File: config.mk
export PLATFORM = ihp-sg13g2
export DESIGN_NAME = serial_shifter
export DESIGN_NICKNAME = d
export VERILOG_FILES = /design/src/rtl/serial_shifter.sv
export SDC_FILE = /design/constraint.sdc
export NUM_CORES = 1
export LEC_CHECK = 0
export BUFFER_PORTS_ARGS = -buffer_cell sg13g2_buf_1
export CAP_MARGIN = 0
export CORE_ASPECT_RATIO = 1.4
export CORE_MARGIN = 20
export CORE_UTILIZATION = 32
export DETAILED_ROUTE_END_ITERATION = 8
export HOLD_SLACK_MARGIN = 0.03
export SLEW_MARGIN = 10
export SYNTH_ARGS = -nofsm -noshare
export SYNTH_HDL_FRONTEND = slang
export SYNTH_SLANG_ARGS = --single-unit
File: constraint.sdc
create_clock -name clk -period 3.1 [get_ports clk]
set_input_delay 0.31 -clock clk [delete_from_list [all_inputs] [get_ports clk]]
set_output_delay 0.31 -clock clk [all_outputs]
set_load 0.005 [all_outputs]
File: src/rtl/serial_shifter.sv
// Multi-cycle shift unit (SLL/SRL/SRA/ROR). Each SHIFT cycle moves the working register one bit position.
// With SERIAL_SHIFTER_NIBBLE_EN defined, a SHIFT cycle moves four positions while at least four remain.
//
// state    | meaning
// ---------+--------------------------------------------
// ST_IDLE  | waiting for a request
// ST_SHIFT | shift in progress, busy=1
// ST_DONE  | completion cycle, done=1, result valid
module serial_shifter #(
   parameter int WIDTH   = 32,
   parameter int SHAMT_W = 5
) (
   input  logic               clk,
   input  logic               reset,
   input  logic               start,
   input  logic [1:0]         op,
   input  logic [WIDTH-1:0]   data_in,
   input  logic [SHAMT_W-1:0] shamt,
   output logic               busy,
   output logic               done,
   output logic [WIDTH-1:0]   result
);

   typedef enum logic [1:0] {
      ST_IDLE  = 2'b00,
      ST_SHIFT = 2'b01,
      ST_DONE  = 2'b10
   } state_t;

   localparam logic [1:0] OP_SLL = 2'b00;
   localparam logic [1:0] OP_SRL = 2'b01;
   localparam logic [1:0] OP_SRA = 2'b10;
   localparam logic [1:0] OP_ROR = 2'b11;

   state_t             state_q, state_d;
   logic [WIDTH-1:0]   work_q, work_d;
   logic [SHAMT_W-1:0] count_q, count_d;
   logic [1:0]         op_q, op_d;
   logic [WIDTH-1:0]   result_q, result_d;

   logic [WIDTH-1:0]   shift1;
   logic [WIDTH-1:0]   shift4;

   always_comb begin
      shift1 = work_q;
      case (op_q)
         OP_SLL:  shift1 = {work_q[WIDTH-2:0], 1'b0};
         OP_SRL:  shift1 = {1'b0, work_q[WIDTH-1:1]};
         OP_SRA:  shift1 = {work_q[WIDTH-1], work_q[WIDTH-1:1]};
         OP_ROR:  shift1 = {work_q[0], work_q[WIDTH-1:1]};
         default: shift1 = work_q;
      endcase
   end

   always_comb begin
      shift4 = work_q;
      case (op_q)
         OP_SLL:  shift4 = {work_q[WIDTH-5:0], 4'b0000};
         OP_SRL:  shift4 = {4'b0000, work_q[WIDTH-1:4]};
         OP_SRA:  shift4 = {{4{work_q[WIDTH-1]}}, work_q[WIDTH-1:4]};
         OP_ROR:  shift4 = {work_q[3:0], work_q[WIDTH-1:4]};
         default: shift4 = work_q;
      endcase
   end

   always_comb begin
      state_d  = state_q;
      work_d   = work_q;
      count_d  = count_q;
      op_d     = op_q;
      result_d = result_q;

      case (state_q)
         ST_IDLE, ST_DONE: begin
            state_d = ST_IDLE;
            if (start) begin
               work_d  = data_in;
               count_d = shamt;
               op_d    = op;
               if (shamt == '0) begin
                  state_d  = ST_DONE;
                  result_d = data_in;
               end else begin
                  state_d = ST_SHIFT;
               end
            end
         end

         ST_SHIFT: begin
`ifdef SERIAL_SHIFTER_NIBBLE_EN
            if (count_q >= SHAMT_W'(4)) begin
               work_d  = shift4;
               count_d = count_q - SHAMT_W'(4);
            end else begin
               work_d  = shift1;
               count_d = count_q - SHAMT_W'(1);
            end
`else
            work_d  = shift1;
            count_d = count_q - SHAMT_W'(1);
`endif
            // result only moves on entry to DONE; it holds the previous value while shifting
            if (count_d == '0) begin
               state_d  = ST_DONE;
               result_d = work_d;
            end
         end

         default: state_d = ST_IDLE;
      endcase
   end

`ifndef SERIAL_SHIFTER_NIBBLE_EN
   logic unused_shift4;
   assign unused_shift4 = ^shift4;
`endif

   always_ff @(posedge clk) begin
      if (reset) begin
         state_q  <= ST_IDLE;
         work_q   <= '0;
         count_q  <= '0;
         op_q     <= OP_SLL;
         result_q <= '0;
      end else begin
         state_q  <= state_d;
         work_q   <= work_d;
         count_q  <= count_d;
         op_q     <= op_d;
         result_q <= result_d;
      end
   end

   assign busy   = (state_q == ST_SHIFT);
   assign done   = (state_q == ST_DONE);
   assign result = result_q;

endmodule

# Yosys cells after proc, flatten, opt, wreduce, memory -nomap -nowiden

Cells that the tools add are included.

Output and inout bits: 34
Flip-flop bits (word level): 73
Bits of input ports: 42

Equal/unequal tests: 8
Add/sub/neg operators: 1
Reduce and logical (&&, ||, !) cells: 9
Multiplexer cells: 13

Operator list:

| operator            | count |
|---|---|
| $mux 32             | 4 |
| $pmux 32 s2         | 2 |
| $pmux 32 s4         | 1 |
| $logic_not 5->1     | 2 |
| $pmux 5 s2          | 1 |
| $eq 2x2->1 const B  | 3 |
| $mux 2              | 3 |
| $mux 5              | 1 |
| $sub 5x1->5 const B | 1 |
| $eq 2x1->1 const B  | 2 |
| $logic_not 2->1     | 2 |
| $ne 2x2->1 const B  | 2 |
| $pmux 2 s2          | 1 |
| $reduce_and 2->1    | 2 |
| $reduce_and 4->1    | 1 |
| $ne 2x1->1 const B  | 1 |
| $reduce_bool 2->1   | 1 |
| $reduce_or 2->1     | 1 |

# Logic depth before layout (Yosys ltp)

Depth after elaboration: 4
Depth in mapped cells: 9

# Least setup slack after synthesis

No wires, ideal clock.

Kind: input to register
Start: input port shamt[3]
End: register result_q[10], in the netlist result[10]
Data arrival time: 1.006 ns
Library setup time: 0.129 ns
Required time: 2.971 ns
Path buffers: 3
Stages on the path: 7
Path slack: 1.966 ns
Cell sequence: nor3_1 > nand3_1 > buf_1 > a21o_1 > buf_4 > buf_8 > o21ai_1

Cells in the longest elaborated chain, start to end: 3

RTL lines:

| item                       | line | source |
|---|---|---|
| start, declared            | 18   | `input logic [SHAMT_W-1:0] shamt,` |
| $logic_not 5->1            | 80   | `if (shamt == '0) begin` |
| $ne 2x2->1 (no line)       | n/a  |  |
| $reduce_and 4->1 (no line) | n/a  |  |
| end signal, assigned       | 130  | `result_q <= result_d;` |
| end, declared              | 39   | `logic [WIDTH-1:0] result_q, result_d;` |

No other way between the ends.
A chain may end at the register's enable or synchronous reset.

# Worst setup path in the final report

Start: register state_q[0]
End: register work_q[19]

Cells in the longest elaborated chain, start to end: 4

RTL lines:

| item                                                             | line | source |
|---|---|---|
| start, declared                                                  | 35   | `state_t state_q, state_d;` |
| start signal, assigned                                           | 126  | `state_q <= state_d;` |
| $eq 2x2->1 / $logic_not 2->1 (equally long branches)             | 73   | `case (state_q)` |
| $reduce_or 2->1                                                  | 73   |  |
| $ne 2x2->1 (no line) / $reduce_bool 2->1 (equally long branches) | n/a  |  |
| $reduce_and 2->1 (no line)                                       | n/a  |  |
| end signal, assigned                                             | 127  | `work_q <= work_d;` |
| end, declared                                                    | 36   | `logic [WIDTH-1:0] work_q, work_d;` |

Several ways; a longest one is shown, not always the timed one.

==> flow_summary_export.csv <==
group,metric,value,unit
flow_run,maxCapViolCount,0,
cells_and_area,insertedDiodeCount,0,
cells_and_area,mostFrequentLayoutCells,"buf_1, dfrbpq_1, tiehi",
cells_and_area,final_common_cell,"buf_1",
sta,drv_fanout,1,
cells_and_area,drive_gt1_share,3.55,%
critical_path,crit_slowest_cell,"nand2b_1",
cells_and_area,syn2layout_area_growth,27.0,%
placement,hpwl,11700,um
cts,clock-sinks,73,
floorplan,core.rowCount,44,
grt,grt_pass1_wl,22700,um
drt,routedWlPerCell,25.7,um
run_status,violations,"max-fanout violations",
cts,cts-resized-gates,0,
drt,ant_nets,0,
sta,rsz0062_at_grt,"no",
synth,netlist_instances,387,
drt,wl,14500,um
placement,portBuffers,75,
synth,ys_seq_area_share,53.1,%
cts,cts.hold.buffers_added,0,
placement,dpl_worst_slack,1.37,ns
drt,route.metal4.wl,360,um
pwr,finalPower,2700,uW
synth,avgSynthCellArea,17.4,um2
cts,cts_root_buf,"buf_8",
cells_and_area,final_area,8560,um2
floorplan,taps,0,
grt,antenna_found_initial,0,
grt,grt_max_degree,17,
critical_path,cp.arrival,1.76,ns
floorplan,ios,76,
sta,tightest_slew,0.475,ns
cts,clockBufferDepth,2,
hold_path,hold_path_class,"in2reg",
cts,cts_tree,"built",
drt,dr.pass1.iters,4,
sta,max_freq,0.623,GHz
sta,layout_setup_ws,1.49,ns
pwr,p_per_area,315,nW/um2
floorplan,fp.dieH,212,um
drt,via_per_inst,5.82,
run_status,outcome,"finished with violations",
sta,report.final.slew_viol_count,0,
drt,route.vias.total,3280,
cts,cts-buffers-inserted,17,
synth,ys_warn_count,1,
floorplan,start_util,33.1,%
cts,clock_latency,0.29,ns
drt,wl_metal3,5990,um
critical_path,crit_required,3.26,ns
synth,yosys_register_bits,73,
grt,grt_use_total,5.93,%
cells_and_area,nets,601,
critical_path,cp_common_cell,"buf_1",
pwr,ir_drop,2.94,mV
floorplan,core,20400,um2
critical_path,path_cells,"nand2b_1 -> inv_4 -> buf_1 -> buf_1 -> buf_1 -> buf_1 -> a21oi_1 -> o21ai_1",
synth,yosysUniqueCellTypes,24,
pwr,p_leak,0.777,uW
cts,clkTransAtPathRegs,0.03,ns
sta,hold_viol,0,
drt,wl_metal2,8140,um
sta,slew-limit-headroom,81.1,%
critical_path,critPathMaxFanout,8,
floorplan,dieArea,34400,um2
drt,route.detailed.drc,0,
sta,setup_viol_count_final,0,
sta,finalCriticalPeriod,1.61,ns
synth,syn_area,6740,um2
floorplan,fp.dieW,163,um
grt,overflow,0,
grt,grt_pass1_vias,3331,
cts,htreeDepth,4,
critical_path,cp-start-kind,"flip-flop",
drt,drt_iter0_markers,143,
sta,skew,0.00367,ns
sta,period_share,51.8,%
placement,gp_congestion,0.504,
critical_path,cp-end-kind,"flip-flop",
cts,postCtsSetupBuffers,0,
critical_path,critPathKind,"reg2reg",
placement,place_area,7770,um2
critical_path,cpPeakStageDelay,0.24,ns
sta,setup_tns,0,ns
## cells in the mapped netlist (all sizes together)
cell	instances	share of area [%]
nand3	3	0.40
and2	31	4.2
a21o	4	0.75
nand4	31	5.0
dfrbpq	73	53
nor2	10	1.1
buf	35	4.9
nor4	2	0.65
nand2	41	4.4
a221oi	1	0.22
nor3	2	0.27
a22oi	4	0.64
or2	2	0.27
o21ai	66	8.9
inv	5	0.48
nand2b	2	0.27
mux2	33	8.9
tiehi	1	0.11
nor2b	2	0.27
a21oi	39	5.2
## cell type report
cell class	count	area, um2
fillers	1287	11800
multi-input cells	273	2790
tie cells	73	530
repair buffers	116	842
clock inverters	7	38.1
flip-flops and latches	73	3580
clock buffers	17	749
inverters	5	32.7
## stage by stage
step                      utilization [%]  cells  hold slack [ns]
after CTS                            42.0    564            0.187
after floorplan                         -    459            0.272
final                                42.0    564            0.204
after global routing                 42.0    564            0.189
after detailed placement             38.2    540            0.284
after global placement               38.2    540            0.280
## cell families (layout without fill, tap and decap cells)
| logic type | after synthesis | count (layout) | synth area share, % |
|---|---|---|---|
| AND/OR/NAND/NOR | 126 | 126 | 16.8 |
| AO/OA/AOI/OAI | 114 | 114 | 15.7 |
| flip-flops | 73 | 73 | 53.1 |
| buffers and inverters | 40 | 145 | 5.41 |
| multiplexers | 33 | 33 | 8.88 |
| other | 1 | 73 | 0.108 |
## worst paths after layout
check | start | endpoint | slack [ns] | cells after the start
setup reg to reg | state_q[0] | work_q[19] | 1.49 | 8
hold / removal | op[1] | op_q[1] | 0.20 | 3
setup / recovery | state_q[0] | work_q[19] | 1.49 | 8
hold reg to reg | result[12] | result[12] | 0.29 | 2
## metal layers
layer / global-route usage, % / up-vias / part of all wire (%)
Metal2: 15.9 / 1482 / 56
Metal5: 0 / - / 0
Metal1: - / 1721 / -
Metal3: 8.64 / 77 / 41
Metal4: 0 / 0 / 2.5
## registers in the layout, summed over array words and instances, names as in the netlist
name and flops:
state_q 2, work_q 32, op_q 2, count_q 5
result 32
## power by group
| group | switching, uW | internal (uW) |
|---|---|---|
| combinational | 127 | 95.4 |
| clock | 318 | 778 |
| sequential | 29.8 | 1350 |
## critical path: cells and delay by family (launching register included)
kind	cells	cell delay (ns)
flip-flops	1	0.20
buffers and inverters	5	0.75
AND/OR/NAND/NOR	1	0.24
AO/OA/AOI/OAI	2	0.28
Note: power is estimated with default switching activity, not from simulation.
